--- src/rtl/cordic_rot_iter.sv ---
// cordic_rot_iter: word-serial CORDIC engine in rotation mode.
// Rotates (Xin, Yin) by Zin over eight micro-rotations, one per clock.
// The iteration index goes out on Count3 and the matching atan(2^-i) comes
// back combinationally on Thetai in the same cycle.
// Optional build macro GAIN_COMP_EN adds a one-cycle COMP state that scales
// the result by about 0.60742 to cancel the CORDIC gain.
module cordic_rot_iter #(
  parameter int W     = 12,
  parameter int NITER = 8
) (
  input  logic                Clk,
  input  logic                Rst_n,
  input  logic                Start,
  output logic                Ready,
  input  logic signed [W-1:0] Xin,
  input  logic signed [W-1:0] Yin,
  input  logic signed [7:0]   Zin,
  output logic [2:0]          Count3,
  input  logic [7:0]          Thetai,
  output logic signed [W+1:0] Xout,
  output logic signed [W+1:0] Yout,
  output logic signed [7:0]   Zres,
  output logic                Busy,
  output logic                Done
);

  localparam int DW = W + 2;
  localparam logic [2:0] LAST_IDX = 3'(NITER - 1);

`ifdef GAIN_COMP_EN
  typedef enum logic [1:0] {IDLE, RUN, COMP} state_t;
`else
  typedef enum logic [1:0] {IDLE, RUN} state_t;
`endif

  state_t state, state_d;

  logic signed [DW-1:0] x_q, y_q;
  logic signed [DW-1:0] x_sh, y_sh;
  logic signed [DW-1:0] x_it, y_it;
  logic signed [7:0]    z_q, z_it;

`ifdef GAIN_COMP_EN
  // Multiply by 2^-1 + 2^-3 - 2^-6 - 2^-9 using truncating arithmetic shifts.
  function automatic logic signed [DW-1:0] gain_comp(input logic signed [DW-1:0] v);
    return (v >>> 1) + (v >>> 3) - (v >>> 6) - (v >>> 9);
  endfunction
`endif

  // One micro-rotation: direction follows the sign of the residual angle.
  always_comb begin
    x_sh = x_q >>> Count3;
    y_sh = y_q >>> Count3;
    if (z_q[7]) begin
      x_it = x_q + y_sh;
      y_it = y_q - x_sh;
      z_it = z_q + Thetai;
    end else begin
      x_it = x_q - y_sh;
      y_it = y_q + x_sh;
      z_it = z_q - Thetai;
    end
  end

  // State register.
  always_ff @(posedge Clk or negedge Rst_n) begin
    if (!Rst_n) begin
      state <= IDLE;
    end else begin
      state <= state_d;
    end
  end

  // Next-state logic and handshake outputs.
  always_comb begin
    state_d = state;
    Ready   = 1'b0;
    Busy    = 1'b0;
    case (state)
      IDLE: begin
        Ready = 1'b1;
        if (Start) begin
          state_d = RUN;
        end
      end
      RUN: begin
        Busy = 1'b1;
        if (Count3 == LAST_IDX) begin
`ifdef GAIN_COMP_EN
          state_d = COMP;
`else
          state_d = IDLE;
`endif
        end
      end
`ifdef GAIN_COMP_EN
      COMP: begin
        Busy    = 1'b1;
        state_d = IDLE;
      end
`endif
      default: begin
        state_d = IDLE;
      end
    endcase
  end

  // Datapath: operand load, iteration, and held result registers with Done pulse.
  always_ff @(posedge Clk or negedge Rst_n) begin
    if (!Rst_n) begin
      x_q    <= '0;
      y_q    <= '0;
      z_q    <= '0;
      Count3 <= '0;
      Xout   <= '0;
      Yout   <= '0;
      Zres   <= '0;
      Done   <= 1'b0;
    end else begin
      Done <= 1'b0;
      case (state)
        IDLE: begin
          if (Start) begin
            x_q    <= {{2{Xin[W-1]}}, Xin};
            y_q    <= {{2{Yin[W-1]}}, Yin};
            z_q    <= Zin;
            Count3 <= '0;
          end
        end
        RUN: begin
          x_q <= x_it;
          y_q <= y_it;
          z_q <= z_it;
          if (Count3 == LAST_IDX) begin
            Count3 <= '0;
`ifndef GAIN_COMP_EN
            Xout   <= x_it;
            Yout   <= y_it;
            Zres   <= z_it;
            Done   <= 1'b1;
`endif
          end else begin
            Count3 <= Count3 + 3'd1;
          end
        end
`ifdef GAIN_COMP_EN
        COMP: begin
          Xout <= gain_comp(x_q);
          Yout <= gain_comp(y_q);
          Zres <= z_q;
          Done <= 1'b1;
        end
`endif
        default: begin
        end
      endcase
    end
  end

endmodule
--- config.mk ---
export PLATFORM = ihp-sg13g2
export DESIGN_NAME = cordic_rot_iter
export DESIGN_NICKNAME = d
export VERILOG_FILES = /design/src/rtl/cordic_rot_iter.sv
export SDC_FILE = /design/constraint.sdc
export NUM_CORES = 1
export LEC_CHECK = 0
export BUFFER_PORTS_ARGS = -buffer_cell sg13g2_buf_2
export CAP_MARGIN = 20
export CORE_MARGIN = 20
export CORE_UTILIZATION = 45
export DETAILED_ROUTE_END_ITERATION = 7
export PLACE_DENSITY = 0.7
export SLEW_MARGIN = 10
export SYNTH_ARGS = -nofsm -noshare
export SYNTH_HDL_FRONTEND = slang
export SYNTH_SLANG_ARGS = --single-unit
export TNS_END_PERCENT = 30
--- constraint.sdc ---
create_clock -name Clk -period 7.3 [get_ports Clk]
set_input_delay 1.095 -clock Clk [delete_from_list [all_inputs] [get_ports Clk]]
set_output_delay 1.095 -clock Clk [all_outputs]
set_load 0.02 [all_outputs]
Yosys cells after proc, flatten, opt, wreduce, memory -nomap -nowiden
Cells that the tools add are included. Widths: inputs -> output; s select.

$mul: 0. Eq/ne operators: 4. Reduce and logical (&&, ||, !) cells: 5. Multiplexer cells: 19. Magnitude comparators: 0. Shifts and indexed selects: 2. Div/mod/pow operators: 0. $add $sub $neg: 7. Bitwise logic cells: 0.

Operators by type and width (count): $mux 14 (4); $pmux 14 s2 (2); $add 14x14->14 (2); $sshr 14x3->14 (2); $sub 14x14->14 (2); $mux 8 (2); $pmux 8 s2 (1); $add 8x8->8 (1); $sub 8x8->8 (1); $mux 3 (2); $pmux 3 s2 (1); $reduce_and 2->1 (3); $mux 1 (4); $mux 2 (2); $ne 2x2->1 const B (2); $pmux 2 s2 (1); $add 3x1->3 const B (1); $eq 3x3->1 const B (1); $eq 2x1->1 const B (1); $logic_not 2->1 (1); $reduce_bool 2->1 (1).

Input bits: 43. Memories: 0. Output and inout bits: 42. Memory bits (writable): 0. Latch bits: 0. Logic and storage cells: 46. Bits in read-only memories: 0. Register bits: 78.

Logic depth before layout (Yosys ltp)
Gate-level depths: netlist (run 1).

Word-level depth: 4. Depth in mapped cells: 19. Depth with buffers taken out: 14.

Worst setup path before layout (run 1)
OpenSTA, ideal clock, no wires.

Path kind: input to register. Start: input Thetai[0]. End: register Zres[7]. Stages: 15. Slack: 4553 ps. Data required time: 7178 ps. Buffers on the path: 1. Arrival: 2625 ps. Cell sequence: buf_1 -> inv_1 -> a21oi_1 -> xor2_1 -> o21ai_1 -> nand3_1 -> a21oi_1 -> nand2_1 -> a21oi_1 -> nand2_1 -> a21oi_1 -> or2_1 -> a22oi_1 -> xnor2_1 -> mux2_1.

Longest elaborated chain between the ends: 2. Elaborated cells on any way between the ends: 3.

Ends and longest elaborated chain: from (decl) (line 19) `input logic [7:0] Thetai,`; $sub 8x8->8 / $add 8x8->8 (equally long branches) (line 61, 57); $mux 8 (*) (line 54) `if (z_q[7]) begin`; to (signal assigned) (line 139) `Zres <= z_it;`; to (decl) (line 22) `output logic signed [7:0] Zres,`.

Mark *: on every way between the ends. The rest lies on a longest branch, timed or not. A chain may end at the register's enable or synchronous reset.

Worst setup path after layout (run 1)
Start: register Count3[0]. End: register Yout[13].

Longest elaborated chain between the ends: 3. Elaborated cells on any way between the ends: 6.

Ends and longest elaborated chain: from (decl) (line 18) `output logic [2:0] Count3,`; from (signal assigned) (line 143) `Count3 <= Count3 + 3'd1;`; $sshr 14x3->14 (line 52) `x_sh = x_q >>> Count3;`; $add 14x14->14 / $sub 14x14->14 (equally long branches) (line 60, 56); $mux 14 (line 54); to (signal assigned) (line 138) `Yout <= y_it;`; to (decl) (line 21) `output logic signed [W+1:0] Yout,`.

Several ways; a longest one is shown, not always the timed one.

==> results of run 1 <==
-- critical path: cells and delay by family, from the launching register on --
kind / cells / cell delay, ns
AO/OA/AOI/OAI: 8 / 1.21
buffers and inverters: 3 / 0.68
flip-flops: 1 / 0.27
AND/OR/NAND/NOR: 5 / 1.01
-- synthesized netlist by cell type (15+ instances only) --
cell             number
sg13g2_xnor2_1       72
sg13g2_nand2_1      123
sg13g2_a21o_1        22
sg13g2_nor3_1        30
sg13g2_a22oi_1       24
sg13g2_nand3_1       20
sg13g2_nor2_1        62
sg13g2_mux2_1        56
sg13g2_buf_1         50
sg13g2_xor2_1        18
sg13g2_o21ai_1      122
sg13g2_inv_1         35
sg13g2_a21oi_1       52
sg13g2_and2_1        33
sg13g2_dfrbpq_1      77
sg13g2_or2_1         15
sg13g2_buf_2         22
-- cell type report --
type	count	area share
multi-input combinational	747	0.572
sequential	77	0.263
timing repair buffer	174	0.0986
clock buffer	17	0.0522
inverter	36	0.0138
clock inverter	3	0.00114
-- routing by layer --
metal / track usage / up-vias
Metal1: - / 3530
Metal2: 0.203 / 3189
Metal3: 0.143 / 223
Metal4: 0.00179 / 8
Metal5: 0 / -
-- registers in the layout, summed over array words and instances (netlist names) --
name,flops
Xout,14
state,1
Done,1
y_q,14
Yout,14
z_q,8
x_q,14
Count3,3
Zres,8
-- cell usage in the layout, fill, tap and decap left out, types with 5 or more instances in the layout --
master	count
sg13g2_and3_1	5
sg13g2_xnor2_1	72
sg13g2_or3_1	6
sg13g2_nor3_1	30
sg13g2_o21ai_1	122
sg13g2_buf_1	90
sg13g2_xor2_1	18
sg13g2_inv_1	38
sg13g2_buf_16	16
sg13g2_mux4_1	10
sg13g2_a21o_1	22
sg13g2_a21oi_1	52
sg13g2_nand2b_1	10
sg13g2_and2_1	33
sg13g2_mux2_2	11
sg13g2_mux2_1	56
sg13g2_nand3_1	20
sg13g2_nand2_1	123
sg13g2_nand4_1	7
sg13g2_nor2b_1	10
sg13g2_dfrbpq_1	77
sg13g2_nor2_1	62
sg13g2_nor4_1	7
sg13g2_or2_1	15
sg13g2_buf_2	84
sg13g2_a221oi_1	13
sg13g2_a22oi_1	24
-- final timing paths --
path                       depth (start not counted)  startpoint       end
min in group asynchronous                          1       Rst_n   Xout[6]
max in group asynchronous                          5       Rst_n    y_q[5]
min                                                2     Zres[6]   Zres[6]
max reg2reg                                       16   Count3[0]  Yout[13]
min reg2reg                                        2     Zres[6]   Zres[6]
max                                               16   Count3[0]  Yout[13]
-- cell families (layout without fill, tap and decap cells) --
logic type | Yosys count | count (layout) | synth area share
and+or+nand+nor | 344 | 344 | 0.224
buffers and inverters | 123 | 230 | 0.0850
xor gates and xnor gates | 90 | 90 | 0.0998
muxes | 77 | 77 | 0.123
AOI/OAI and AO/OA | 236 | 236 | 0.180
DFF | 77 | 77 | 0.288
-- metrics by stage --
step                cells  worst slack (ns)  area (um2)
floorplan             947              4.55       13100
finish               1054              3.99       14400
detailed placement   1034              4.05       13600
CTS                  1054              4.05       14400
global placement     1034              4.23       13600
global route         1054              3.75       14400
==> run summary, run 1 <==
The pin count of the biggest net entering global routing is 17, and the well tap count is 0. Between clock sinks in the finished design, the worst skew comes to 0.0167 ns. Buffers added to address setup during post-CTS repair amount to 0.

The number of antenna violations at the first check in global routing came out at 0. The reg2reg setup slack came out at 3.99 ns. The delay of the slowest critical-path stage is 0.34 ns, and the number of instances in the synthesized netlist is 947. Biggest area consumer among synthesized cells: sg13g2_dfrbpq_1.

In this run the tool buffered the top-level ports with 84 buffer cells. The logs give 0.857 for the worst slew slack as a fraction of its limit and 40 for the count of unique library cells instantiated by Yosys. The cell area that synthesis handed to floorplanning was 13,100 um2. The top cell type's share of synthesized area was 0.288; the top achievable clock speed was 303 MHz. The number of inserted filler cells in the final layout came out at 1,716. The worst setup path is captured at a register.

The total overflow reported by the global router is 0. The dominant register cell in the synthesized netlist is sg13g2_dfrbpq_1. The post-route antenna net violation count is 0, and the DRC marker count from the first detailed-route iteration is 428. The number of clock buffers inserted by TritonCTS was 17. Kind of start point of the critical path: a register.

After synthesis, the cell types taking the most area are sg13g2_dfrbpq_1 29%, sg13g2_o21ai_1 8.5%, sg13g2_xnor2_1 8.0%. Cell repeated most along the worst path: sg13g2_o21ai_1. The die is 211 um tall. Summed over all nets, the half-perimeter wirelength after detailed placement is 22,500 um. Clock sink total: 77. After detailed routing, the average wire length per cell comes to 26.8 um. Setup violations remaining at the end of the flow were counted as 0.

At the later pin of the worst-skew pair, clock insertion delay measures 0.31 ns. The logs give 0.462 for the initial cell density of the core and 6,950 for the via count of the routed design. CTS placed an instance of sg13g2_buf_8 at the clock tree root.

Cell with the biggest individual delay on the critical path: sg13g2_nor4_2. In this run the horizontal extent of the chip is 211 um. Overall die area: 44,300 um2. The utilization after layout is 0.507, and the site row count is 44.

The tools report the count of pins on the block boundary as 85. After clock tree synthesis, the clock-pin slew on the worst setup and hold paths is 0.03 ns. The register area was 3770 um2. The largest fanout of any net on the critical path is 8, and the reported max-cap violation count is 0.

The run gives 1160 um as the wire length on Metal4. Final critical-path required period: 3.31 ns. The logs give 0.288 for the sequential element share of the synthesized area and 28,300 um2 for the area inside the core boundary. After synthesis the netlist holds a flip-flop and latch count of 77.

The ratio of cells with drive above 1 in the final layout works out to 0.118. The final number of max-transition violations was 0; the global-route total usage across every layer was 0.0852. After detailed routing, the total wire length is 28,200 um. The count of endpoints failing hold in the final timing report is 0, and the global-route wire length before repair is 44,400 um. The repair_antennas step left the layout with diodes totalling 0. The fraction of the cycle the final worst path needs is 0.453. The final worst hold slack came out at 0.280 ns. The run finished, with violations left. The number of global-route vias before repair is 6,931, and the total negative slack for setup checks is 0 ns. Max-fanout violation count: 1. The run gives 1 as the number of warning messages in the yosys log. The class of the most critical setup path was reg2reg.

The critical path goes through buf_1 -> buf_1 -> buf_1 -> nor3_1 -> nor4_2 -> o21ai_1 -> a22oi_1 -> nand4_1 -> and2_1 -> a221oi_1 -> a221oi_1 -> or3_1 -> o21ai_1 -> a21o_1 -> o21ai_1 -> o21ai_1. TritonCTS built the clock tree. The run gives 13,100 um as the routed length on Metal3. Uppermost layer routed: Metal5.

The clock passes through at most 2 buffers. The pre-antenna-repair detailed-routing pass consisted of 5 iterations. Routability-driven placement finished with a final weighted congestion of 0.509. The clock tree synthesis step divided the H-tree into 4 levels. Dividing the synthesized area by the synthesized cell count gives 13.8 um2. At the worst endpoint, the required time is 7.47 ns. Data on the critical path arrives at its endpoint at 3.48 ns. The checks that failed: fanout limit.

Summing all multi-input logic gate instances after layout gives 8210 um2. Setup repair after global routing left no endpoint under its margin. At the end of the flow, the number of nets in the layout was 1,096. The net count after synthesis was 990; the area overhead of the layout relative to synthesis was 9.67%. The kind of path behind the tightest hold check is reg2reg.

The logs give 0 for the number of gates resized after CTS and 13,900 um for the Metal2 wire length. For the pin with the worst max-slew slack, the measured transition is 0.358 ns. Dividing the detail-routed via count by the number of cells gives 6.59.

The remaining design rule violation count is 0. For the post-cts hold buffer count, the log shows 0.
Power of run 1 is left out: the tool's default activity adds up to more than one toggle a clock period on the data nets, which glitch-free logic cannot reach.
==> run 2, diff against run 1 <==
clock period = 3.24 ns   (was 7.3 ns; I/O delays follow)
==> run summary, run 2 (synthesis gave the netlist of run 1 again) <==
The endpoint required time on the critical path is 3.42 ns (-4.05 ns), and the count of pins on the block boundary is 85 (unchanged). The worst setup path is launched from a register. The number of diodes added for antenna fixing is 0 (unchanged).

The final worst slack was 0.239 ns (-3.76 ns); the worst slew slack as a fraction of its limit was 0.816 (-0.0412). The routed length per placed instance is 26.4 um (-1.6%). CTS H-tree depth: 4 (unchanged).

The tree is rooted in a sg13g2_buf_8. The slowest stage of the critical path is the sg13g2_a221oi_1 cell. The floorplan die width came out at 211 um (unchanged). For the final worst hold slack, the log shows 0.279 ns (-0.00128 ns).

The total negative slack for setup checks was 0 ns (unchanged). The worst slack at placement came out at 0.197 ns (-3.85 ns). The number of clock buffers inserted by TritonCTS came out at 17 (unchanged).

The post-cts hold buffer count came out at 0 (unchanged). The tools report the number of antenna violations at the first check in global routing as 0 (unchanged). Kind of path behind the tightest hold check: reg2reg. In this design, the critical path's most frequently occurring cell is sg13g2_o21ai_1. The final-report setup violation count is 0 (unchanged), and the total overflow reported by the global router is 0 (unchanged). The reported max-cap violation count was 0 (unchanged); the number of buffers on the longest clock path was 2 (unchanged). The fraction of the cycle the final worst path needs works out to 0.926 (+0.474).

The logs give 28,300 um2 (unchanged) for the area inside the core boundary and 6,752 (-2.6%) for the number of global-route vias before repair. Relative to the synthesized area, the layout overhead comes to 10.5%. The largest fanout of any net on the critical path is 8 (unchanged), and the detailed-route wire length is 28,000 um (-0.70%). The number of buffers added on ports came out at 84 (unchanged). The count of TritonRoute iterations in the first routing pass was 5 (unchanged). The tools report the number of placed cells counting well taps as 1,041 (+0.68%). Well tap count: 0 (unchanged).

The delay of the slowest critical-path stage was 0.25 ns (-0.09 ns). The count of endpoints failing hold in the final timing report was 0 (unchanged); the wire length on Metal4 was 975 um (-16%). The Metal2 wire length is 14,200 um (+1.7%), and the source-to-sink clock delay at the later pin of the worst-skew pair is 0.31 ns (about the same). For the final number of max-transition violations, the log shows 0 (unchanged). TritonCTS built the clock tree. The overall die area was 44,300 um2 (unchanged); the global-route wire length before repair was 44,000 um (-0.89%). The kind of cell with the highest combined delay on the critical path was compound AO/OA/AOI/OAI gates. The run gives 0.537 (+5.4%) as the routability congestion estimate.

Setup repair after global routing left no endpoint under its margin. The clock-pin slew on the worst setup and hold paths came out at 0.03 ns (about the same). The tools report the data arrival time of the critical path as 3.18 ns (-0.30 ns).

The final reports fail on fanout limit. The buffer and inverter count on the worst path works out to 2 (-1). For the routed length on Metal3, the log shows 12,900 um (-1.6%). The library cells used most frequently in the layout, excluding fill and tap cells, are 123 x sg13g2_nand2_1, 122 x sg13g2_o21ai_1, 94 x sg13g2_buf_1, 89 x sg13g2_buf_2, 76 x sg13g2_dfrbpq_1. The top achievable clock speed was 333 MHz (+10%); the measured slew at the worst slew-check pin was 0.461 ns (+0.103 ns).

For the max-fanout violation count, the log shows 1 (unchanged). Commonest non-fill, non-tap cell in the layout: sg13g2_nand2_1. The run finished, with violations left. The logs give 1,106 (+0.91%) for the net total in the final layout and 0 (unchanged) for the post-route antenna net violation count. The pin count of the biggest net entering global routing came out at 17 (unchanged). For the worst clock skew on the final layout, the log shows 0.0102 ns (-0.00643 ns). The element type at the critical path end is a register. The run gives 327 (-24%) as the DRC marker count from the first detailed-route iteration. Class of the most critical setup path: reg2reg.

Ratio of cells with drive above 1 in the final layout: 0.125 (+0.00735). Traced cell by cell, the critical path runs through buf_4 -> buf_2 -> mux2_1 -> nor2_1 -> nand2b_2 -> a21o_1 -> o21ai_1 -> nand4_1 -> and2_1 -> a221oi_1 -> a221oi_1 -> or3_1 -> o21ai_1 -> a21o_1 -> o21ai_1 -> o21ai_1. Number of inserted filler cells in the final layout: 1,678 (-2.2%). The remaining design rule violation count was 0 (unchanged); the final critical-path required period was 3.00 ns (-0.304 ns). The initial cell density of the core came out at 0.462 (unchanged).

The via density per instance was 6.38 (-3.3%); the overall die height was 211 um (unchanged). The run gives 0.0846 (-0.000675) as the global-route total usage across every layer. The sum of net half-perimeters after detailed placement was 22,800 um (+1.0%); the clock sink total was 77 (unchanged). The via count of the routed design was 6,785 (-2.4%); the site row count was 44 (unchanged). The final non-filler cell total was 1,064 (+0.95%).
-- run 2: cell count changes in the layout (fill, tap and decap cells not counted), sizes merged --
cell	change
buf	+10
-- run 2: final cells by class --
cell class | instances | area (um2) | area share
inverters | 36 | 198 | 0.0137
repair buffers | 184 | 1500 | 0.104
clock inverters | 3 | 16.3 | 0.00113
multi-input cells | 747 | 8220 | 0.568
clock buffers | 17 | 749 | 0.0518
flip-flops and latches | 77 | 3770 | 0.261
-- run 2: per-stage QoR --
stage | cell area (um2) | utilization
global route | 14500 | 0.510
finish | 14500 | 0.510
CTS | 14400 | 0.509
floorplan | 13100 | -
global placement | 13700 | 0.482
detailed placement | 13700 | 0.482
-- run 2: worst paths after layout --
check	from	end	slack, ns	depth (start not counted)
max	Count3[1]	Yout[13]	0.24	16
min	Xout[2]	Xout[2]	0.28	2
max reg2reg	Count3[1]	Yout[13]	0.24	16
min reg2reg	Xout[2]	Xout[2]	0.28	2
max in group asynchronous	Rst_n	y_q[5]	2.08	4
min in group asynchronous	Rst_n	Zres[7]	0.41	1
-- run 2: layer usage --
layer | share of wire | GRT usage | up-vias
Metal3 | 0.46 | 0.138 | 169
Metal1 | - | - | 3546
Metal2 | 0.51 | 0.206 | 3070
Metal4 | 0.035 | 0.00189 | 0
Metal5 | 0 | 0 | -
-- run 2: repair_timing --
item	in CTS	in global routing
endpoints found under the setup margin	0	8
resized for setup	0	5
setup buffers	0	3
endpoints found under the hold margin	0	0
-- run 2: worst register-to-register path: cells and delay by family (launching register included) --
family	cells	stage delay, ns
compound gates	8	1.35
buf+inv	2	0.32
flops	1	0.24
mux	1	0.20
simple gates	5	0.75
Power of run 2 is left out for the same reason.
